This run uses the ASAP7 PDK with modified .lib files. The gates' delay, capacitance and power values were changed, so the results differ from those of the original ASAP7. The other PDK files (.lef, .gds, wire RC) are unchanged.

<file path="config.mk">
export PLATFORM = asap7
export DESIGN_NAME = addsub_rr_arbiter
export DESIGN_NICKNAME = d
export VERILOG_FILES = /design/src/rtl/addsub_rr_arbiter.sv
export SDC_FILE = /design/constraint.sdc
export NUM_CORES = 1
export LEC_CHECK = 0
export BUFFER_PORTS_ARGS = -buffer_cell BUFx2_ASAP7_75t_R
export CORE_MARGIN = 1
export CORE_UTILIZATION = 50
export CORNER = WC
export DETAILED_ROUTE_END_ITERATION = 16
export GPL_TIMING_DRIVEN = 0
export PLACE_DENSITY = 0.72
export SYNTH_ARGS = -nofsm -noshare
export SYNTH_HDL_FRONTEND = slang
export SYNTH_HIERARCHICAL = 1
export SYNTH_MINIMUM_KEEP_SIZE = 0
export SYNTH_SLANG_ARGS = --single-unit
export WC_NLDM_LIB_FILES = /design/modified/asap7sc7p5t_AO_RVT_SS_nldm_211120.lib /design/modified/asap7sc7p5t_INVBUF_RVT_SS_nldm_220122.lib /design/modified/asap7sc7p5t_OA_RVT_SS_nldm_211120.lib /design/modified/asap7sc7p5t_SIMPLE_RVT_SS_nldm_211120.lib /design/modified/asap7sc7p5t_SEQ_RVT_SS_nldm_220123.lib
</file>
<file path="constraint.sdc">
# times in ps, capacitances in fF
create_clock -name clk -period 800 [get_ports clk]
set_input_delay 40 -clock clk [delete_from_list [all_inputs] [get_ports clk]]
set_output_delay 40 -clock clk [all_outputs]
set_load 5 [all_outputs]
</file>
<file path="src/rtl/addsub_rr_arbiter.sv">
// Round-robin front end sharing one 8-bit add/sub datapath between two clients.
// One operation in flight: accept, calculate, then hold the response until taken.

module add_sub_8bit (
    input  logic [7:0] a,
    input  logic [7:0] b,
    input  logic       sub,
    output logic [7:0] sum
);

    // Subtraction as a + ~b + 1
    assign sum = a + (b ^ {8{sub}}) + {7'd0, sub};

endmodule

module addsub_rr_arbiter #(
    parameter int WIDTH = 8
) (
    input  logic             clk,
    input  logic             rst_n,
    input  logic             req0_valid,
    output logic             req0_ready,
    input  logic [WIDTH-1:0] req0_a,
    input  logic [WIDTH-1:0] req0_b,
    input  logic             req0_mode,
    input  logic             req1_valid,
    output logic             req1_ready,
    input  logic [WIDTH-1:0] req1_a,
    input  logic [WIDTH-1:0] req1_b,
    input  logic             req1_mode,
    output logic             rsp_valid,
    input  logic             rsp_ready,
    output logic             rsp_id,
    output logic [WIDTH-1:0] rsp_result,
    output logic             rsp_ovfl
);

    typedef enum logic [1:0] {
        IDLE,
        CALC,
        RESP
    } state_t;

    state_t state_q, state_d;

    logic [WIDTH-1:0] op_a, op_b;
    logic             op_mode;
    logic             op_id;
    logic             last_grant;

    logic             gnt0, gnt1;
    logic [WIDTH-1:0] sum;
    logic             ovfl;
    logic             sa, sb, ss;

    // On contention the requester that did not win last time goes next
    assign gnt0 = req0_valid && (!req1_valid || last_grant);
    assign gnt1 = req1_valid && (!req0_valid || !last_grant);

    assign req0_ready = (state_q == IDLE) && gnt0;
    assign req1_ready = (state_q == IDLE) && gnt1;

    add_sub_8bit u_addsub (
        .a   (op_a),
        .b   (op_b),
        .sub (op_mode),
        .sum (sum)
    );

    assign sa = op_a[WIDTH-1];
    assign sb = op_b[WIDTH-1];
    assign ss = sum[WIDTH-1];

    always_comb begin
        ovfl = 1'b0;
        if (op_mode) begin
            ovfl = (sa != sb) && (ss != sa);
        end else begin
            ovfl = (sa == sb) && (ss != sa);
        end
    end

    always_comb begin
        state_d = state_q;
        unique case (state_q)
            IDLE: begin
                if (gnt0 || gnt1) begin
                    state_d = CALC;
                end
            end
            CALC: begin
                state_d = RESP;
            end
            RESP: begin
                if (rsp_ready) begin
                    state_d = IDLE;
                end
            end
            default: begin
                state_d = IDLE;
            end
        endcase
    end

    always_ff @(posedge clk or negedge rst_n) begin
        if (!rst_n) begin
            state_q <= IDLE;
        end else begin
            state_q <= state_d;
        end
    end

    always_ff @(posedge clk or negedge rst_n) begin
        if (!rst_n) begin
            op_a       <= '0;
            op_b       <= '0;
            op_mode    <= 1'b0;
            op_id      <= 1'b0;
            last_grant <= 1'b1;
            rsp_valid  <= 1'b0;
            rsp_id     <= 1'b0;
            rsp_result <= '0;
            rsp_ovfl   <= 1'b0;
        end else begin
            unique case (state_q)
                IDLE: begin
                    if (gnt0) begin
                        op_a    <= req0_a;
                        op_b    <= req0_b;
                        op_mode <= req0_mode;
                        op_id   <= 1'b0;
                    end else if (gnt1) begin
                        op_a    <= req1_a;
                        op_b    <= req1_b;
                        op_mode <= req1_mode;
                        op_id   <= 1'b1;
                    end
                end
                CALC: begin
                    rsp_result <= sum;
                    rsp_ovfl   <= ovfl;
                    rsp_id     <= op_id;
                    rsp_valid  <= 1'b1;
                end
                RESP: begin
                    if (rsp_ready) begin
                        rsp_valid  <= 1'b0;
                        last_grant <= rsp_id;
                    end
                end
                default: begin
                    rsp_valid <= 1'b0;
                end
            endcase
        end
    end

endmodule

</file>
<file path="asap7_excerpts/config.mk">
# From asap7/config.mk (excerpt)
# The design's config.mk overrides what is set with ?=.
export DONT_USE_CELLS          = *x1p*_ASAP7* *xp*_ASAP7*
export DONT_USE_CELLS          += SDF* ICG*
export IO_PLACER_H             ?= M4
export IO_PLACER_V             ?= M5
export PLACE_DENSITY ?= 0.60
export MIN_ROUTING_LAYER       ?= M2
export MIN_CLK_ROUTING_LAYER   ?= M4
export MAX_ROUTING_LAYER       ?= M7
</file>
<file path="asap7_excerpts/tech.lef">
# From asap7/lef/asap7_tech_1x_201209.lef (excerpt)
LAYER M2
  TYPE ROUTING ;
  DIRECTION HORIZONTAL ;
  WIDTH 0.018 ;
  PITCH 0.045 0.036 ;
END M2
LAYER M3
  TYPE ROUTING ;
  DIRECTION VERTICAL ;
  PITCH 0.036 ;
  WIDTH 0.018 ;
END M3
LAYER M4
  TYPE ROUTING ;
  DIRECTION HORIZONTAL ;
  PITCH 0.048 ;
  WIDTH 0.024 ;
END M4
LAYER M5
  TYPE ROUTING ;
  DIRECTION VERTICAL ;
  PITCH 0.048 ;
  WIDTH 0.024 ;
END M5
LAYER M6
  TYPE ROUTING ;
  DIRECTION HORIZONTAL ;
  PITCH 0.064 ;
  WIDTH 0.032 ;
END M6
LAYER M7
  TYPE ROUTING ;
  DIRECTION VERTICAL ;
  PITCH 0.064 ;
  WIDTH 0.032 ;
  TYPE ROUTING ;
  DIRECTION VERTICAL ;
END M7
# From asap7/lef/asap7sc7p5t_28_R_1x_220121a.lef (excerpt)
SITE asap7sc7p5t
  CLASS CORE ;
  SIZE 0.054 BY 0.270 ;
END asap7sc7p5t
</file>
<file path="asap7_excerpts/setRC.tcl">
# From asap7/setRC.tcl (excerpt)
# Resistance in kohm and capacitance in fF, per um of wire. Final timing uses extracted values instead.
set_layer_rc -layer M2 -resistance 4.62311E-02 -capacitance 1.84542E-01
set_layer_rc -layer M3 -resistance 3.63251E-02 -capacitance 1.53955E-01
set_layer_rc -layer M4 -resistance 2.03083E-02 -capacitance 1.89434E-01
set_layer_rc -layer M5 -resistance 1.93005E-02 -capacitance 1.71593E-01
set_layer_rc -layer M6 -resistance 1.18619E-02 -capacitance 1.76146E-01
set_layer_rc -layer M7 -resistance 1.25311E-02 -capacitance 1.47030E-01
set_wire_rc -signal -resistance 3.23151E-02 -capacitance 1.73323E-01
set_wire_rc -clock -resistance 5.13971E-02 -capacitance 1.44549E-01
</file>
<file path="asap7_excerpts/modified/cells.lib">
/* Modified .lib (not the original ASAP7 values) */
/* Excerpt of the modified library that the flow read. Cells: for some kinds of gate, the type with
   the most total area after synthesis (run 1). Some cells of the worst setup path after synthesis
   (run 1) are included. Delay tables are given for some arcs of that path, cut to the rows and
   columns near its slews and loads. Where several tables fit an arc's edges, the slowest sets its
   delay; tables that set no delay on this path are left out. Further tables are examples, with
   their first few index points only. All files have the units and conditions of the first. Other
   cells, attributes and tables are omitted. */
/* /design/modified/asap7sc7p5t_AO_RVT_SS_nldm_211120.lib (modified) */
library (asap7sc7p5t_AO_RVT_SS_nldm_211120) {
  delay_model : table_lookup;
  capacitive_load_unit (1,ff);
  leakage_power_unit : "1pW";
  time_unit : "1ps";
  voltage_unit : "1V";
  input_threshold_pct_fall : 50;
  input_threshold_pct_rise : 50;
  nom_voltage : 0.63;
  output_threshold_pct_fall : 50;
  output_threshold_pct_rise : 50;
  slew_lower_threshold_pct_fall : 10;
  slew_lower_threshold_pct_rise : 10;
  slew_upper_threshold_pct_fall : 90;
  slew_upper_threshold_pct_rise : 90;
  lu_table_template (delay_template_7x7_x1) {
    variable_1 : input_net_transition;
    variable_2 : total_output_net_capacitance;
  }
  cell (AO21x1_ASAP7_75t_R) {
    area : 0.08748;
    leakage_power () {
      value : 2441.22;
    }
    pin (Y) {
      direction : output;
      function : "(A1 * A2) + (B)";
      max_capacitance : 46.08;
    }
    pin (A1) {
      direction : input;
      capacitance : 0.504216;
      rise_capacitance : 0.504216;
      fall_capacitance : 0.496919;
    }
    pin (A2) {
      direction : input;
      capacitance : 0.517687;
      rise_capacitance : 0.517454;
      fall_capacitance : 0.517687;
    }
    pin (B) {
      direction : input;
      capacitance : 0.518558;
      rise_capacitance : 0.514834;
      fall_capacitance : 0.518558;
    }
  }
  cell (AO221x1_ASAP7_75t_R) {
    area : 0.1458;
    pin (Y) {
      direction : output;
      function : "(A1 * A2) + (B1 * B2) + (C)";
      max_capacitance : 46.08;
      timing () {
        related_pin : "A2";
        timing_sense : positive_unate;
        timing_type : combinational;
        when : "(A1 * !B1 * !B2 * !C)";
        cell_rise (delay_template_7x7_x1) {
          index_1 ("10, 20, 40");
          index_2 ("0.72, 1.44");
          values ( \
            "34.0772, 39.2592", \
            "36.37, 41.5669", \
            "40.9671, 46.1498" \
          );
        }
      }
    }
    pin (A1) {
      direction : input;
      capacitance : 0.428412;
      rise_capacitance : 0.425633;
      fall_capacitance : 0.428412;
    }
    pin (A2) {
      direction : input;
      capacitance : 0.396575;
      rise_capacitance : 0.395684;
      fall_capacitance : 0.396575;
    }
    pin (B1) {
      direction : input;
      capacitance : 0.473983;
      rise_capacitance : 0.473874;
      fall_capacitance : 0.473983;
    }
    pin (B2) {
      direction : input;
      capacitance : 0.44204;
      rise_capacitance : 0.44204;
      fall_capacitance : 0.438031;
    }
    pin (C) {
      direction : input;
      capacitance : 0.438937;
      rise_capacitance : 0.434831;
      fall_capacitance : 0.438937;
    }
  }
}
/* /design/modified/asap7sc7p5t_INVBUF_RVT_SS_nldm_220122.lib (modified) */
library (asap7sc7p5t_INVBUF_RVT_SS_nldm_211120) {
  lu_table_template (delay_template_7x7_x1) {
    variable_1 : input_net_transition;
    variable_2 : total_output_net_capacitance;
  }
  cell (BUFx12f_ASAP7_75t_R) {
    area : 0.26244;
    leakage_power () {
      value : 14031.1;
    }
    pin (Y) {
      direction : output;
      function : "A";
      max_capacitance : 368.64;
    }
    pin (A) {
      direction : input;
      capacitance : 1.84942;
      rise_capacitance : 1.84942;
      fall_capacitance : 1.8486;
    }
  }
  cell (BUFx3_ASAP7_75t_R) {
    area : 0.08748;
    pin (Y) {
      direction : output;
      function : "A";
      max_capacitance : 92.16;
      timing () {
        related_pin : "A";
        timing_sense : positive_unate;
        timing_type : combinational;
        cell_rise (delay_template_7x7_x1) {
          index_1 ("80, 160");
          index_2 ("5.76, 11.52");
          values ( \
            "59.2132, 73.0956", \
            "74.5775, 88.4004" \
          );
        }
      }
    }
    pin (A) {
      direction : input;
      capacitance : 0.499551;
      rise_capacitance : 0.499508;
      fall_capacitance : 0.499551;
    }
  }
  cell (INVx1_ASAP7_75t_R) {
    area : 0.04374;
    leakage_power () {
      value : 1499.17;
    }
    pin (Y) {
      direction : output;
      function : "!A";
      max_capacitance : 46.08;
      timing () {
        related_pin : "A";
        timing_sense : negative_unate;
        timing_type : combinational;
        cell_rise (delay_template_7x7_x1) {
          index_1 ("40, 80");
          index_2 ("2.88, 5.76");
          values ( \
            "41.7036, 62.5419", \
            "56.4141, 79.7085" \
          );
        }
      }
    }
    pin (A) {
      direction : input;
      capacitance : 0.601917;
      rise_capacitance : 0.601917;
      fall_capacitance : 0.601236;
    }
  }
}
/* /design/modified/asap7sc7p5t_OA_RVT_SS_nldm_211120.lib (modified) */
library (asap7sc7p5t_OA_RVT_SS_nldm_211120) {
  lu_table_template (delay_template_7x7_x1) {
    variable_1 : input_net_transition;
    variable_2 : total_output_net_capacitance;
  }
  power_lut_template (power_template_7x7_x1) {
    variable_1 : input_transition_time;
    variable_2 : total_output_net_capacitance;
  }
  cell (OA211x2_ASAP7_75t_R) {
    area : 0.11664;
    pin (Y) {
      direction : output;
      function : "(A1 * B * C) + (A2 * B * C)";
      max_capacitance : 92.16;
      timing () {
        related_pin : "C";
        timing_sense : positive_unate;
        timing_type : combinational;
        when : "(A1 * !A2 * B)";
        cell_rise (delay_template_7x7_x1) {
          index_1 ("10, 20, 40");
          index_2 ("1.44, 2.88");
          values ( \
            "48.0387, 55.7188", \
            "50.6671, 58.3588", \
            "55.2955, 62.9123" \
          );
        }
      }
    }
    pin (A1) {
      direction : input;
      capacitance : 0.398216;
      rise_capacitance : 0.396048;
      fall_capacitance : 0.398216;
    }
    pin (A2) {
      direction : input;
      capacitance : 0.423635;
      rise_capacitance : 0.423635;
      fall_capacitance : 0.423239;
    }
    pin (B) {
      direction : input;
      capacitance : 0.321149;
      rise_capacitance : 0.321149;
      fall_capacitance : 0.316743;
    }
    pin (C) {
      direction : input;
      capacitance : 0.330137;
      rise_capacitance : 0.330137;
      fall_capacitance : 0.324077;
    }
  }
  cell (OA21x2_ASAP7_75t_R) {
    area : 0.10206;
    leakage_power () {
      value : 2620.46;
    }
    pin (Y) {
      direction : output;
      function : "(A1 * B) + (A2 * B)";
      max_capacitance : 92.16;
      internal_power () {
        related_pin : "B";
        when : "(!A1 * A2)";
        rise_power (power_template_7x7_x1) {
          index_1 ("5, 10, 20");
          index_2 ("1.44, 2.88, 5.76");
          values ( \
            "0.162432, 0.169567, 0.176215", \
            "0.160159, 0.167043, 0.173806", \
            "0.156321, 0.162554, 0.169308" \
          );
        }
      }
    }
    pin (A1) {
      direction : input;
      capacitance : 0.451444;
      rise_capacitance : 0.447331;
      fall_capacitance : 0.451444;
    }
    pin (A2) {
      direction : input;
      capacitance : 0.477773;
      rise_capacitance : 0.477773;
      fall_capacitance : 0.477088;
    }
    pin (B) {
      direction : input;
      capacitance : 0.467815;
      rise_capacitance : 0.467815;
      fall_capacitance : 0.462481;
    }
  }
}
/* /design/modified/asap7sc7p5t_SIMPLE_RVT_SS_nldm_211120.lib (modified) */
library (asap7sc7p5t_SIMPLE_RVT_SS_nldm_211120) {
  lu_table_template (delay_template_7x7_x1) {
    variable_1 : input_net_transition;
    variable_2 : total_output_net_capacitance;
  }
  power_lut_template (power_template_7x7_x1) {
    variable_1 : input_transition_time;
    variable_2 : total_output_net_capacitance;
  }
  cell (AND3x1_ASAP7_75t_R) {
    area : 0.08748;
    leakage_power () {
      value : 1613.35;
    }
    pin (Y) {
      direction : output;
      function : "(A * B * C)";
      max_capacitance : 46.08;
      timing () {
        related_pin : "C";
        timing_sense : positive_unate;
        timing_type : combinational;
        cell_rise (delay_template_7x7_x1) {
          index_1 ("5, 10, 20");
          index_2 ("0.72, 1.44");
          values ( \
            "41.3422, 48.4797", \
            "42.8099, 49.9458", \
            "45.3247, 52.4275" \
          );
        }
      }
    }
    pin (A) {
      direction : input;
      capacitance : 0.581588;
      rise_capacitance : 0.579869;
      fall_capacitance : 0.581588;
    }
    pin (B) {
      direction : input;
      capacitance : 0.541801;
      rise_capacitance : 0.541801;
      fall_capacitance : 0.532103;
    }
    pin (C) {
      direction : input;
      capacitance : 0.540964;
      rise_capacitance : 0.540964;
      fall_capacitance : 0.529392;
    }
  }
  cell (FAx1_ASAP7_75t_R) {
    area : 0.20412;
    leakage_power () {
      value : 3420.14;
    }
    pin (CON) {
      direction : output;
      function : "(!A * !B) + (!A * !CI) + (!B * !CI)";
      max_capacitance : 46.08;
      timing () {
        related_pin : "CI";
        timing_sense : negative_unate;
        timing_type : combinational;
        when : "(!A * B)";
        cell_rise (delay_template_7x7_x1) {
          index_1 ("20, 40");
          index_2 ("1.44, 2.88, 5.76");
          values ( \
            "44.0288, 63.8044, 102.923", \
            "50.3929, 70.3694, 109.343" \
          );
        }
      }
    }
    pin (SN) {
      direction : output;
      function : "(A * B * !CI) + (A * !B * CI) + (!A * B * CI) + (!A * !B * !CI)";
      max_capacitance : 46.08;
    }
    pin (A) {
      direction : input;
      capacitance : 2.00089;
      rise_capacitance : 2.00089;
      fall_capacitance : 1.99696;
    }
    pin (B) {
      direction : input;
      capacitance : 2.18933;
      rise_capacitance : 2.18811;
      fall_capacitance : 2.18933;
    }
    pin (CI) {
      direction : input;
      capacitance : 1.66136;
      rise_capacitance : 1.65588;
      fall_capacitance : 1.66136;
    }
  }
  cell (NAND2x1_ASAP7_75t_R) {
    area : 0.08748;
    leakage_power () {
      value : 1631.84;
    }
    pin (Y) {
      direction : output;
      function : "(!A) + (!B)";
      max_capacitance : 46.08;
      timing () {
        related_pin : "A";
        timing_sense : negative_unate;
        timing_type : combinational;
        cell_rise (delay_template_7x7_x1) {
          index_1 ("5, 10");
          index_2 ("0.72, 1.44");
          values ( \
            "19.6251, 25.8479", \
            "21.7807, 28.057" \
          );
        }
      }
      internal_power () {
        related_pin : "B";
        rise_power (power_template_7x7_x1) {
          index_1 ("5, 10");
          index_2 ("0.72, 1.44");
          values ( \
            "0.207478, 0.213967", \
            "0.198957, 0.207082" \
          );
        }
      }
    }
    pin (A) {
      direction : input;
      capacitance : 0.924899;
      rise_capacitance : 0.924899;
      fall_capacitance : 0.89242;
    }
    pin (B) {
      direction : input;
      capacitance : 0.924444;
      rise_capacitance : 0.924352;
      fall_capacitance : 0.924444;
    }
  }
  cell (NOR2x1_ASAP7_75t_R) {
    area : 0.08748;
    leakage_power () {
      value : 1514.83;
    }
    pin (Y) {
      direction : output;
      function : "(!A * !B)";
      max_capacitance : 46.08;
      timing () {
        related_pin : "A";
        timing_sense : negative_unate;
        timing_type : combinational;
        cell_rise (delay_template_7x7_x1) {
          index_1 ("5, 10");
          index_2 ("0.72, 1.44, 2.88");
          values ( \
            "18.6859, 24.917, 37.2433", \
            "20.8729, 27.1503, 39.5272" \
          );
        }
      }
    }
    pin (A) {
      direction : input;
      capacitance : 0.78037;
      rise_capacitance : 0.757866;
      fall_capacitance : 0.78037;
    }
    pin (B) {
      direction : input;
      capacitance : 0.793193;
      rise_capacitance : 0.793193;
      fall_capacitance : 0.791763;
    }
  }
  cell (OR3x1_ASAP7_75t_R) {
    area : 0.08748;
    leakage_power () {
      value : 1562.26;
    }
    pin (Y) {
      direction : output;
      function : "(A) + (B) + (C)";
      max_capacitance : 46.08;
      timing () {
        related_pin : "A";
        timing_sense : positive_unate;
        timing_type : combinational;
        cell_rise (delay_template_7x7_x1) {
          index_1 ("5, 10");
          index_2 ("0.72, 1.44");
          values ( \
            "20.5984, 25.8166", \
            "22.4657, 27.7097" \
          );
        }
      }
    }
    pin (A) {
      direction : input;
      capacitance : 0.510736;
      rise_capacitance : 0.510736;
      fall_capacitance : 0.510048;
    }
    pin (B) {
      direction : input;
      capacitance : 0.47514;
      rise_capacitance : 0.469007;
      fall_capacitance : 0.47514;
    }
    pin (C) {
      direction : input;
      capacitance : 0.475624;
      rise_capacitance : 0.467316;
      fall_capacitance : 0.475624;
    }
  }
  cell (TIEHIx1_ASAP7_75t_R) {
    area : 0.04374;
    leakage_power () {
      value : 1.19623;
    }
    pin (H) {
      direction : output;
      function : "1";
    }
  }
  cell (XNOR2x2_ASAP7_75t_R) {
    area : 0.16038;
    leakage_power () {
      value : 5051.14;
    }
    pin (Y) {
      direction : output;
      function : "(A * B) + (!A * !B)";
      max_capacitance : 92.16;
    }
    pin (A) {
      direction : input;
      capacitance : 0.84806;
      rise_capacitance : 0.847294;
      fall_capacitance : 0.84806;
    }
    pin (B) {
      direction : input;
      capacitance : 0.807264;
      rise_capacitance : 0.807264;
      fall_capacitance : 0.727229;
    }
  }
  cell (XOR2x2_ASAP7_75t_R) {
    area : 0.16038;
    pin (Y) {
      direction : output;
      function : "(A * !B) + (!A * B)";
      max_capacitance : 92.16;
      timing () {
        related_pin : "A";
        timing_sense : negative_unate;
        timing_type : combinational;
        when : "B";
        cell_fall (delay_template_7x7_x1) {
          index_1 ("20, 40, 80");
          index_2 ("1.44, 2.88, 5.76");
          values ( \
            "48.2129, 53.2234, 61.8331", \
            "54.2581, 59.2825, 67.922", \
            "62.4454, 67.4661, 76.0554" \
          );
        }
      }
    }
    pin (A) {
      direction : input;
      capacitance : 0.79642;
      rise_capacitance : 0.736497;
      fall_capacitance : 0.79642;
    }
    pin (B) {
      direction : input;
      capacitance : 0.847087;
      rise_capacitance : 0.847087;
      fall_capacitance : 0.839563;
    }
  }
}
/* /design/modified/asap7sc7p5t_SEQ_RVT_SS_nldm_220123.lib (modified) */
library (asap7sc7p5t_SEQ_RVT_SS_nldm_220123) {
  lu_table_template (delay_template_7x7) {
    variable_1 : input_net_transition;
    variable_2 : total_output_net_capacitance;
  }
  power_lut_template (passive_power_template_7x1) {
    variable_1 : input_transition_time;
  }
  cell (DFFASRHQNx1_ASAP7_75t_R) {
    area : 0.37908;
    leakage_power () {
      value : 4484.92;
    }
    pin (QN) {
      direction : output;
      function : "IQN";
      max_capacitance : 46.08;
      timing () {
        related_pin : "CLK";
        timing_sense : non_unate;
        timing_type : rising_edge;
        cell_fall (delay_template_7x7) {
          index_1 ("5, 10");
          index_2 ("1.44, 2.88");
          values ( \
            "105.844, 122.595", \
            "108.031, 124.785" \
          );
        }
      }
    }
    pin (CLK) {
      direction : input;
      capacitance : 0.503419;
      rise_capacitance : 0.503419;
      fall_capacitance : 0.502739;
      internal_power () {
        when : "(!D * !RESETN * !SETN * !QN)";
        rise_power (passive_power_template_7x1) {
          index_1 ("5, 10, 20");
          values ( \
            "0.426659, 0.423499, 0.418494" \
          );
        }
      }
    }
    pin (D) {
      direction : input;
      capacitance : 0.612261;
      rise_capacitance : 0.612261;
      fall_capacitance : 0.605164;
    }
    pin (RESETN) {
      direction : input;
      capacitance : 0.816669;
      rise_capacitance : 0.816669;
      fall_capacitance : 0.813237;
    }
    pin (SETN) {
      direction : input;
      capacitance : 1.19064;
      rise_capacitance : 1.19064;
      fall_capacitance : 1.19004;
    }
    ff (IQN,IQNN) {
      clear : "!SETN";
      clocked_on : "CLK";
      next_state : "!D";
      preset : "!RESETN";
    }
  }
}
</file>
(results with the modified .lib)
; ---- After elaboration in Yosys (flattened, before gate mapping)
; Cells that the tools add are included.
[op_classes]
reduce_logical = 18
multipliers = 0
n_div = 0
n_eq_ne = 7
order_cmp = 0
mux = 14
bitwise_logic = 2
add_sub_neg = 2
shifts = 0
[ops]
columns = operator, count
row1 = $mux 8, 4
row2 = $add 8x1->8, 1
row3 = $add 8x8->8, 1
row4 = $reduce_and 2->1, 4
row5 = $xor 8x8->8, 1
row6 = $logic_and 1x1->1, 6
row7 = $mux 1, 6
row8 = $pmux 2 s3, 1
row9 = $mux 2, 2
row10 = $logic_not 1->1, 3
row11 = $logic_or 1x1->1, 3
row12 = $pmux 1 s3, 1
row13 = $eq 2x1->1 const B, 1
row14 = $eq 2x2->1 const B, 1
row15 = $logic_not 2->1, 1
row16 = $ne 1x1->1, 2
row17 = $ne 2x1->1 const B, 1
row18 = $ne 2x2->1 const B, 1
row19 = $reduce_bool 2->1, 1
row20 = $eq 1x1->1, 1
row21 = $not 1->1, 1
[totals]
mem_count = 0
wordCells = 53
ff_bits = 32
romBits = 0
ramBits = 0
output_inout_bits = 13
inputBits = 39
latch_bits = 0

; ---- Depth between registers and ports, before layout
; Gate-level depths: netlist (run 1).
[logic_depth]
depth_word = 6
depth_mapped = 13
depth_no_buf = 11

; ---- Modules after synthesis
; Netlist (run 1), hierarchy kept.
[modules_own_cells]
columns = module, cells_per_inst, area_each_um2, seq_area_each_um2, n_inst
row1 = addsub_rr_arbiter, 189, 27.148, 12.131, 1
row2 = add_sub_8bit, 104, 11.139, 0.000, 1

; ---- Least setup slack after synthesis (run 1)
; No wires, ideal clock.
[synth_path]
path_kind = register to register
startpoint = register op_mode
endpoint = register rsp_result[6]
setup_time_ps = 41.1
path_buffers = 3
arrival_ps = 710.8
setup_slack_ps = 48.1
stages_incl_launch_ff = 14
t_required_ps = 758.9
cell_sequence = DFFASRHQNx1 -> INVx1 -> BUFx3 -> BUFx6f -> XOR2x2 -> FAx1 -> AND2x2 -> AO221x1 -> AO32x1 -> BUFx2 -> OA211x2 -> AO211x2 -> AND3x1 -> AO21x1
[synth_via]
elab_chain_len = 3
[synth_rtl]
columns = element, line
row1 = start: declaration, 47  ; logic op_mode;
row2 = start signal: assignment, 130  ; op_mode <= req0_mode;
row3 = start signal: assignment, 135  ; op_mode <= req1_mode;
row4 = $xor 8x8->8, 12  ; assign sum = a + (b ^ {8{sub}}) + {7'd0, sub};
row5 = $add 8x8->8, 12
row6 = $add 8x1->8 *, 12
row7 = via sum[6], 52  ; logic [WIDTH-1:0] sum;
row8 = end signal: assignment, 140  ; rsp_result <= sum;
row9 = end: declaration, 34  ; output logic [WIDTH-1:0] rsp_result,
; Mark *: on every way through the listed nets, which the timed path passes. The rest lies on a longest branch.
; A chain may end at the register's enable or synchronous reset.

; ---- Worst setup path in the final report (run 1)
; Same ends and word-level chain as after synthesis.

; ---- Use of the excerpt's cells after synthesis (run 1)
[synth_cells_by_type]
columns = lib_cell, count, total_area_um2
row1 = DFFASRHQNx1, 32, 12.131
row2 = OA21x2, 26, 2.654
row3 = NAND2x1, 25, 2.187
row4 = XNOR2x2, 13, 2.085
row5 = INVx1, 45, 1.968
row6 = AO21x1, 20, 1.750
row7 = XOR2x2, 7, 1.123
row8 = OA211x2, 8, 0.933
row9 = AND3x1, 9, 0.787
row10 = BUFx12f, 3, 0.787
row11 = OR3x1, 8, 0.700
row12 = NOR2x1, 7, 0.612
row13 = AO221x1, 4, 0.583
row14 = FAx1, 1, 0.204
row15 = BUFx3, 2, 0.175
row16 = TIEHIx1, 1, 0.044
row17 = types not in the excerpt (18), 82, 9.564
row18 = total, 293, 38.287

; ---- Cell delays on the worst setup path before layout (run 1)
; No wires, ideal clock.
[synth_launch]
path_kind = register to register
launch_clk_at_ps = 0.0
[synth_path_arcs]
columns = lib_cell, pins, edges, input_transition_ps, output_load_fF, arc_delay_ps, out_arrival_ps
row1 = DFFASRHQNx1, CLK to QN, rise to fall, 0.0, 2.25, 113.0, 113.0
row2 = INVx1, A to Y, fall to rise, 63.0, 4.81, 65.1, 178.1
row3 = BUFx3, A to Y, rise to rise, 90.2, 6.61, 63.2, 241.3
row4 = BUFx6f, A to Y, rise to rise, 42.7, 8.25, 43.6, 284.9
row5 = XOR2x2, A to Y, rise to fall, 28.7, 1.66, 51.6, 336.5
row6 = FAx1, CI to CON, fall to rise, 22.5, 2.89, 64.8, 401.3
row7 = AND2x2, B to Y, rise to rise, 119.8, 0.79, 62.9, 464.2
row8 = AO221x1, A2 to Y, rise to rise, 22.0, 0.41, 34.6, 498.8
row9 = AO32x1, B1 to Y, rise to rise, 15.3, 0.43, 29.7, 528.5
row10 = BUFx2, A to Y, rise to rise, 15.5, 3.71, 39.6, 568.1
row11 = OA211x2, C to Y, rise to rise, 35.1, 0.79, 50.7, 618.8
row12 = AO211x2, C to Y, rise to rise, 21.4, 0.54, 28.6, 647.4
row13 = AND3x1, C to Y, rise to rise, 13.1, 0.51, 41.6, 689.0
row14 = AO21x1, B to Y, rise to rise, 22.1, 0.61, 21.9, 710.8
[synth_capture]
arrival_ps = 710.8
t_required_ps = 758.9
setup_slack_ps = 48.1

(results with the modified .lib)
==> results of run 1 <==
[final cells by class]
cell class / instances / area share
tie cells: 32 / 0.0303
flip-flops and latches: 32 / 0.262
multi-input cells: 191 / 0.463
clock inverters: 1 / 0.00189
plain buffers: 21 / 0.0549
well taps: 64 / 0.0404
clock buffers: 7 / 0.0142
inverters: 48 / 0.0470
repair buffers: 54 / 0.0855
[logic make-up (layout without fill, tap and decap cells)]
family | after synthesis | after routing | share of synthesized area
other cells | 1 | 32 | 0.00114
xor+xnor | 21 | 21 | 0.0883
buf+inv | 69 | 131 | 0.123
simple gates | 67 | 67 | 0.161
compound gates | 102 | 102 | 0.305
fa+ha+maj | 1 | 1 | 0.00533
flops | 32 | 32 | 0.317
[sequential cells by signal, summed over array words and instances, names as in the netlist]
signal	cells
rsp_result	8
rsp_valid	1
op_a	8
op_b	8
last_grant	1
op_mode	1
rsp_ovfl	1
rsp_id	1
state_q	2
op_id	1
[where the power goes]
part           total (uW)  internal (uW)  switching, uW
registers             142            134           7.98
clock network        32.5           18.1           14.4
logic                 348            214            133
total                 522            366            156
[per-layer routing]
metal | global-route usage | share of wire
M2 | 0.178 | 0.39
M3 | 0.172 | 0.50
M4 | 0.0334 | 0.079
M5 | 0.0235 | 0.030
M6 | 0 | 0
M7 | 0 | 0
[per-stage QoR]
step / utilization / cell area [sq um] / setup TNS, ps / hold WS [ps]
2_1_floorplan: - / 39.6 / 0 / -10.6
3_3_place_gp: 0.602 / 45.2 / 0 / 88.2
3_5_place_dp: 0.602 / 45.2 / -4.59 / 88.0
4_1_cts: 0.614 / 46.1 / 0 / 4.41
5_1_grt: 0.615 / 46.2 / 0 / 1.64
6_report: 0.615 / 46.2 / 0 / 7.79
[how the worst min path moves through the flow]
stage                         start  slack [ps]    endpoint  cells after the start
after floorplan               rst_n         -11  last_grant                      0
after global placement    rsp_ready          88  state_q[1]                      3
after detailed placement  rsp_ready          88  state_q[1]                      3
after CTS                 rsp_ready           4  state_q[1]                      4
after global routing      req1_a[6]           2     op_a[6]                      3
final                     rsp_ready           8  state_q[1]                      4
[critical path: cells and delay by family (launching register included)]
kind	cells	cell delay, ps
buf+inv	4	199
compound gates	5	171
fa+ha+maj	1	76
flops	1	132
xor+xnor	1	53
simple gates	2	111
[cell usage in the layout (no fill, tap or decap)]
cell type,instances
INVx1,44
BUFx4f,1
DFFASRHQNx1,32
AO211x2,1
OR3x1,8
BUFx2,68
XNOR2x2,13
AND5x1,1
INVx3,1
OR4x1,1
OAI21x1,20
AOI21x1,3
BUFx10,1
OA21x2,26
NAND2x1,25
TIEHIx1,32
AO221x1,4
NAND3x1,1
BUFx3,4
BUFx12f,3
AO21x1,20
XNOR2x1,1
XOR2x2,7
INVx4,1
NOR2x1,7
BUFx6f,5
INVx2,3
AND3x1,9
AND2x2,7
OR2x2,3
OA211x2,8
AND4x1,3
NOR3x1,2
AO32x1,3
FAx1,1
OA22x2,17
[what timing repair did]
| action | in CTS | in global routing |
|---|---|---|
| endpoints found under the hold margin | 33 | 0 |
| resized for setup | 1 | 0 |
| hold buffers | 2 | 0 |
| setup endpoints to repair | 1 | 1 |
| setup buffers | 0 | 1 |
==> flow_summary.json, run 1 <==
{
  "seq_area_frac_synth": 0.317,
  "r2r_end": "rsp_result[6]",
  "report.final.slew_viol_count": 0,
  "cpMaxStageDelayCell": "DFFASRHQNx1",
  "antenna_left": 0,
  "setup_viol": 0,
  "rsz0062_at_grt": "no",
  "status": "completed",
  "synthCells": 293,
  "slowest_delay_ps": 132,
  "area_growth_pct": 20.7,
  "setup.worst_path.end": "rsp_result[6]",
  "gp_congestion": 0.539,
  "rows": 32,
  "die_h_um": 10.8,
  "cts_sinks": 32,
  "first_pass_iters": 3,
  "nets": 425,
  "track_usage": 0.0834,
  "insertedDiodeCount": 0,
  "startpoint_type": "flop",
  "numCtsBuffers": 5,
  "die_w_um": 10.8,
  "htree_levels": 2,
  "grt_overflow": 0,
  "synth_top_area_cell": "DFFASRHQNx1",
  "crit_chain": "INVx2 > BUFx3 > BUFx6f > XOR2x2 > FAx1 > AND2x2 > AO221x1 > AO32x1 > BUFx2 > OA211x2 > AO211x2 > AND3x1 > AO21x1",
  "seqCellArea_sq_um": 12.1,
  "core_sq_um": 75.1,
  "reg2reg_depth": 13,
  "clk_path_buf_depth": 2,
  "grt_pass1_vias": 2712,
  "port_buffers": 51,
  "final_cell_count_no_fill": 450,
  "final.min_clock_period_ps": 768,
  "max_cap_violations": 0,
  "rrSetupSlack_ps": 32,
  "grt_max_degree": 33,
  "m2_length_um": 281,
  "netlist_area_sq_um": 38.3,
  "cts_root_buf": "BUFx2",
  "power_leakage_uw": 0.552,
  "n_fill_cell": 452,
  "cp_max_fo": 10,
  "ys.flop_type": "DFFASRHQNx1",
  "cts_tree": "built",
  "layout_setup_ws_ps": 32.2,
  "vias": 2778,
  "synthArstFlopShare": 1.00,
  "grt_pass1_wl_um": 1220,
  "cp.arrival_ps": 829,
  "ys_seq_elements": 32,
  "avgSynthCellArea_sq_um": 0.131,
  "tightest_slew_ps": 274,
  "peakVddDrop_v": 0.00280,
  "yosys.cell_count.top_type": "INVx1",
  "synthTopCellsByCount": "INVx1 (45), DFFASRHQNx1 (32), OA21x2 (26), NAND2x1 (25)",
  "clk_latency_ps": 86,
  "dp_slack_ps": -4.59,
  "viasPerCell": 6.17,
  "ios": 52,
  "worstSetupPathType": "reg -> reg",
  "cp_data_required_time_ps": 861,
  "wirelength_um": 724,
  "netlist.area_leader.share": 0.317,
  "crit_path_end_kind": "flop",
  "ys_types": 34,
  "critPathLaunch": "op_mode",
  "synth_warnings": 33,
  "drive_gt1_frac": 0.438,
  "m3_wirelength_um": 363,
  "drtIter0Drc": 35,
  "netlist_top_cells_area": "DFFASRHQNx1 (32%), OA21x2 (6.9%), OA22x2 (6.5%), OAI21x1 (6.1%), NAND2x1 (5.7%)",
  "total_power_uw": 522,
  "max_freq_ghz": 1.30,
  "cts.clk_slew.worst_paths_ps": 58,
  "design.die.area_sq_um": 116,
  "fin_skew_ps": 9.72,
  "initial_utilization": 0.510,
  "r2r-start": "op_mode",
  "dp.cells": 439,
  "routed-wl-m4_um": 57,
  "drc_errors": 0,
  "p_per_area_nw_per_um2": 11300,
  "hold_path_class": "in -> reg",
  "multi_input_area_sq_um": 21.4,
  "avgRoutedWirePerCell_um": 1.61,
  "hold_viol_final": 0,
  "dp_hpwl_um": 584,
  "slew_headroom": 0.144,
  "min_period_over_period": 0.960
}
(Power assumes the default switching activity.)
==> run 2, diff against run 1 <==
--- a/config.mk
+++ b/config.mk
@@ -7,11 +7,11 @@
 export LEC_CHECK = 0
 export BUFFER_PORTS_ARGS = -buffer_cell BUFx2_ASAP7_75t_R
 export CORE_MARGIN = 1
-export CORE_UTILIZATION = 50
+export CORE_UTILIZATION = 42
 export CORNER = WC
 export DETAILED_ROUTE_END_ITERATION = 16
 export GPL_TIMING_DRIVEN = 0
-export PLACE_DENSITY = 0.72
+export PLACE_DENSITY = 0.62
 export SYNTH_ARGS = -nofsm -noshare
 export SYNTH_HDL_FRONTEND = slang
 export SYNTH_HIERARCHICAL = 1
(results with the modified .lib)
==> run 2 against run 1 <==
Critical path type unchanged. Routed wire length is 0.14% lower. Via count is 0.50% higher. Combinational power hardly changed. Setup slack worse by 5.8 ps. Clock power hardly changed.
==> flow_summary.json, run 2 (synthesis results as in run 1) <==
{
  "fin_skew_ps": 9.83,
  "setup_viol": 0,
  "avgRoutedWirePerCell_um": 1.58,
  "viasPerCell": 6.11,
  "final_cell_mix": "BUFx2 (69), INVx1 (44), DFFASRHQNx1 (32), TIEHIx1 (32), OA21x2 (26)",
  "insertedDiodeCount": 0,
  "final_common_cell": "BUFx2",
  "grt_overflow": 0,
  "gp_congestion": 0.546,
  "max_freq_ghz": 1.29,
  "cp_data_required_time_ps": 855,
  "nets": 426,
  "cp.arrival_ps": 829,
  "worstSetupPathType": "reg -> reg",
  "vias": 2792,
  "p_per_area_nw_per_um2": 11200,
  "first_pass_iters": 2,
  "power_leakage_uw": 0.554,
  "die_w_um": 11.5,
  "cts_tree": "built",
  "layout_setup_ws_ps": 26.5,
  "fin_util": 0.517,
  "dp_hpwl_um": 586,
  "clk_path_buf_depth": 2,
  "hold_viol_final": 0,
  "placed_cell_area_sq_um": 45.4,
  "ios": 52,
  "drive_gt1_frac": 0.439,
  "design.die.area_sq_um": 133,
  "drc_errors": 0,
  "finalInstanceArea_sq_um": 46.5,
  "drtIter0Drc": 92,
  "dp_slack_ps": -8.57,
  "grt_pass1_vias": 2575,
  "cp_max_fo": 10,
  "cts.clk_slew.worst_paths_ps": 63,
  "timing.setup.tns_ps": 0,
  "area_growth_pct": 21.4,
  "startpoint_type": "flop",
  "die_h_um": 11.5,
  "initial_utilization": 0.426,
  "antenna_left": 0,
  "crit_path_end_kind": "flop",
  "hold_path_class": "in -> async",
  "cts_root_buf": "BUFx2",
  "top_regs": "op_a x8, op_b x8, rsp_result x8",
  "port_buffers": 51,
  "hold_ws_ps": 5.66,
  "clk_latency_ps": 87,
  "slew_headroom": 0.159,
  "max_cap_violations": 0,
  "cts_sinks": 32,
  "track_usage": 0.0680,
  "grt_pass1_wl_um": 1190,
  "status": "completed",
  "rows": 35,
  "report.final.slew_viol_count": 0,
  "peakVddDrop_v": 0.00328,
  "final.min_clock_period_ps": 774,
  "tightest_slew_ps": 269,
  "htree_levels": 2,
  "grt_max_degree": 33,
  "min_period_over_period": 0.967,
  "numCtsBuffers": 5,
  "core_sq_um": 89.8,
  "wirelength_um": 723
}
## run 2: changes by cell type in the layout (fill, tap and decap cells not counted), sizes merged
cell,change
BUF,+1
## run 2: final timing paths
check,startpoint,end,slack [ps],cells after the start
worst max-delay path,op_mode,rsp_result[6],26,13
worst min-delay path,rst_n,op_b[1],6,2
worst max register to register,op_mode,rsp_result[6],26,13
worst min register to register,rsp_result[2],rsp_result[2],110,2
max in group asynchronous,rst_n,last_grant,652,2
min in group clk,req1_b[1],op_b[1],7,3
## run 2: what timing repair did
action	in CTS	in global routing
setup buffers	0	1
hold endpoints to repair	33	1
gates resized for setup	1	0
endpoints found under the setup margin	1	1
hold buffers	2	1
## run 2: critical path, cell delays in order (launching register included)
cell and delay, ps:
DFFASRHQNx1 132, INVx2 48, BUFx3 60, BUFx6f 47, XOR2x2 54, FAx1 75, AND2x2 67, AO221x1 36
AO32x1 32, BUFx2 42, OA211x2 52, AO211x2 29, AND3x1 43, AO21x1 23
## run 2: through the flow
step / power (uW) / std cells
after floorplan: 454 / 324
after global placement: 490 / 445
after detailed placement: 492 / 445
after CTS: 522 / 455
after global routing: 538 / 457
final: 522 / 457
## run 2: cell type report
| class | instances | area (sq um) |
|---|---|---|
| well taps | 70 | 2.04 |
| repair buffers | 55 | 4.02 |
| flip-flops and latches | 32 | 12.1 |
| fillers | 532 | 43.3 |
| clock inverters | 1 | 0.0875 |
| clock buffers | 7 | 0.656 |
| multi-input cells | 191 | 21.4 |
| plain buffers | 21 | 2.54 |
| inverters | 48 | 2.17 |
| tie cells | 32 | 1.40 |
## run 2: metal layers
layer / track usage / vias to the layer above / routed length [um]
M1: - / 1132 / -
M2: 0.158 / 1492 / 299
M3: 0.130 / 142 / 339
M6: 0 / 0 / 0
M7: 0 / - / 0
M5: 0.0194 / 0 / 23
M4: 0.0265 / 26 / 61
## run 2: power by group
part           leakage [uW]  internal [uW]  switching [uW]
logic                 0.448            214             133
registers            0.0893            134            7.76
clock network        0.0159           18.1            14.6
==> run 3, diff against run 2 <==
--- a/config.mk
+++ b/config.mk
@@ -7,11 +7,11 @@
 export LEC_CHECK = 0
 export BUFFER_PORTS_ARGS = -buffer_cell BUFx2_ASAP7_75t_R
 export CORE_MARGIN = 1
-export CORE_UTILIZATION = 42
+export CORE_UTILIZATION = 40
 export CORNER = WC
 export DETAILED_ROUTE_END_ITERATION = 16
 export GPL_TIMING_DRIVEN = 0
-export PLACE_DENSITY = 0.62
+export PLACE_DENSITY = 0.6
 export SYNTH_ARGS = -nofsm -noshare
 export SYNTH_HDL_FRONTEND = slang
 export SYNTH_HIERARCHICAL = 1
==> constraint.sdc (replaced) <==
# times in ps, capacitances in fF
create_clock -name clk -period 860 [get_ports clk]
set_input_delay 43 -clock clk [delete_from_list [all_inputs] [get_ports clk]]
set_output_delay 43 -clock clk [all_outputs]
set_load 5 [all_outputs]
(results with the modified .lib)
==> run 3 against run 2 <==
Worst hold slack improved by 1.4 ps. Clock-buffer cell count decreased by 2. Utilization decreased by 0.77 points. Critical path type unchanged. Largest power group unchanged. Highest routed layer unchanged.
==> flow_summary.json, run 3 (synthesis results as in run 1) <==
{
  "grt_pass1_wl_um": 1190,
  "drc_errors": 0,
  "numCtsBuffers": 5,
  "crit_family": "buffers and inverters",
  "tightest_slew_ps": 282,
  "cts.clk_slew.worst_paths_ps": 65,
  "grt_pass1_vias": 2589,
  "hold_viol_final": 0,
  "port_buffers": 51,
  "report.final.slew_viol_count": 0,
  "cts_tree": "built",
  "worst-path-buf-inv": 4,
  "power_leakage_uw": 0.559,
  "cp_data_required_time_ps": 916,
  "gr-usage-m3": 0.126,
  "cts_sinks": 32,
  "initial_utilization": 0.417,
  "design.die.area_sq_um": 139,
  "m2_length_um": 306,
  "cpMaxStageDelayCell": "DFFASRHQNx1",
  "worstSetupPathType": "reg -> reg",
  "final.min_clock_period_ps": 819,
  "htree_levels": 2,
  "final_cell_mix": "BUFx2 (77), INVx1 (45), DFFASRHQNx1 (32), TIEHIx1 (32), OA21x2 (26)",
  "avgRoutedWirePerCell_um": 1.59,
  "fin_util": 0.510,
  "m3_wirelength_um": 343,
  "use_m4": 0.0310,
  "dp_hpwl_um": 599,
  "track_usage": 0.0668,
  "peakVddDrop_v": 0.00302,
  "die_w_um": 11.8,
  "max_cap_violations": 0,
  "cp.arrival_ps": 876,
  "setup_viol": 0,
  "ios": 52,
  "final_common_cell": "BUFx2",
  "crit_path_end_kind": "flop",
  "drtIter0Drc": 50,
  "area_growth_pct": 22.3,
  "hold_path_class": "in -> async",
  "routed-wl-m4_um": 67,
  "use_m2": 0.153,
  "cts_resized": 0,
  "min_period_over_period": 0.953,
  "top_regs": "op_a x8, op_b x8, rsp_result x8",
  "clk_path_buf_depth": 2,
  "startpoint_type": "flop",
  "vias": 2828,
  "slowest_delay_ps": 140,
  "grt_overflow": 0,
  "insertedDiodeCount": 0,
  "fin_skew_ps": 10.7,
  "antenna_left": 0,
  "timing.setup.tns_ps": 0,
  "max_freq_ghz": 1.22,
  "nets": 433,
  "crit_chain": "INVx1 > BUFx3 > BUFx6f > XOR2x2 > FAx1 > AND2x2 > AO221x1 > AO32x1 > BUFx2 > OA211x2 > AO211x2 > AND3x1 > AO21x1",
  "cts_setup_buffers": 0,
  "wirelength_um": 738,
  "first_pass_iters": 2,
  "slew_headroom": 0.119,
  "cts_root_buf": "BUFx2",
  "viasPerCell": 6.09,
  "clk_latency_ps": 88,
  "rsz0062_at_grt": "no",
  "gp_congestion": 0.541,
  "cp_max_fo": 10,
  "gr-max-usage-layer": "M2",
  "rows": 35,
  "die_h_um": 11.8,
  "status": "completed",
  "p_per_area_nw_per_um2": 10200,
  "core_sq_um": 91.9,
  "grt_max_degree": 33,
  "postCtsHoldBufs": 2,
  "drive_gt1_frac": 0.447
}
run 3: power breakdown:
group | internal, uW | switching [uW] | total [uW] | leakage, uW
logic | 199 | 123 | 323 | 0.455
clock network | 9.54 | 14.7 | 24.2 | 0.0141
registers | 124 | 7.37 | 132 | 0.0893
total | 333 | 145 | 479 | 0.559
run 3: final timing paths:
kind	from	to	slack, ps	cells after the start
worst max-delay path	op_mode	rsp_result[6]	41	13
worst min-delay path	rst_n	op_b[0]	7	2
worst max register to register	op_mode	rsp_result[6]	41	13
worst min register to register	rsp_result[1]	rsp_result[1]	109	2
max in group asynchronous	rst_n	last_grant	704	2
min in group clk	req1_b[1]	op_b[1]	11	3
run 3: area by class of cell:
type                       count  area, sq um
sequential                    32         12.1
clock inverter                 3        0.248
tie                           32         1.40
multi-input combinational    191         21.4
tap                           70         2.04
timing repair buffer          62         4.52
clock buffer                   5        0.365
fill                         544         45.0
inverter                      48         2.16
buffer                        21         2.54
run 3: metrics by stage:
stage | setup WS, ps | cell area (sq um) | hold WS (ps) | std cells | power [uW]
after floorplan | 108 | 39.6 | -7.55 | 324 | 422
after global placement | 57.2 | 45.4 | 91.7 | 445 | 456
after detailed placement | 50.1 | 45.4 | 91.8 | 445 | 458
after CTS | 35.3 | 46.2 | 1.80 | 455 | 480
after global routing | 4.05 | 46.8 | 3.67 | 464 | 495
final | 40.5 | 46.8 | 7.08 | 464 | 479
run 3: routing by layer:
layer	up-vias	part of all wire
M7	-	0
M3	128	0.46
M1	1147	-
M6	0	0
M4	22	0.091
M5	0	0.028
M2	1531	0.41
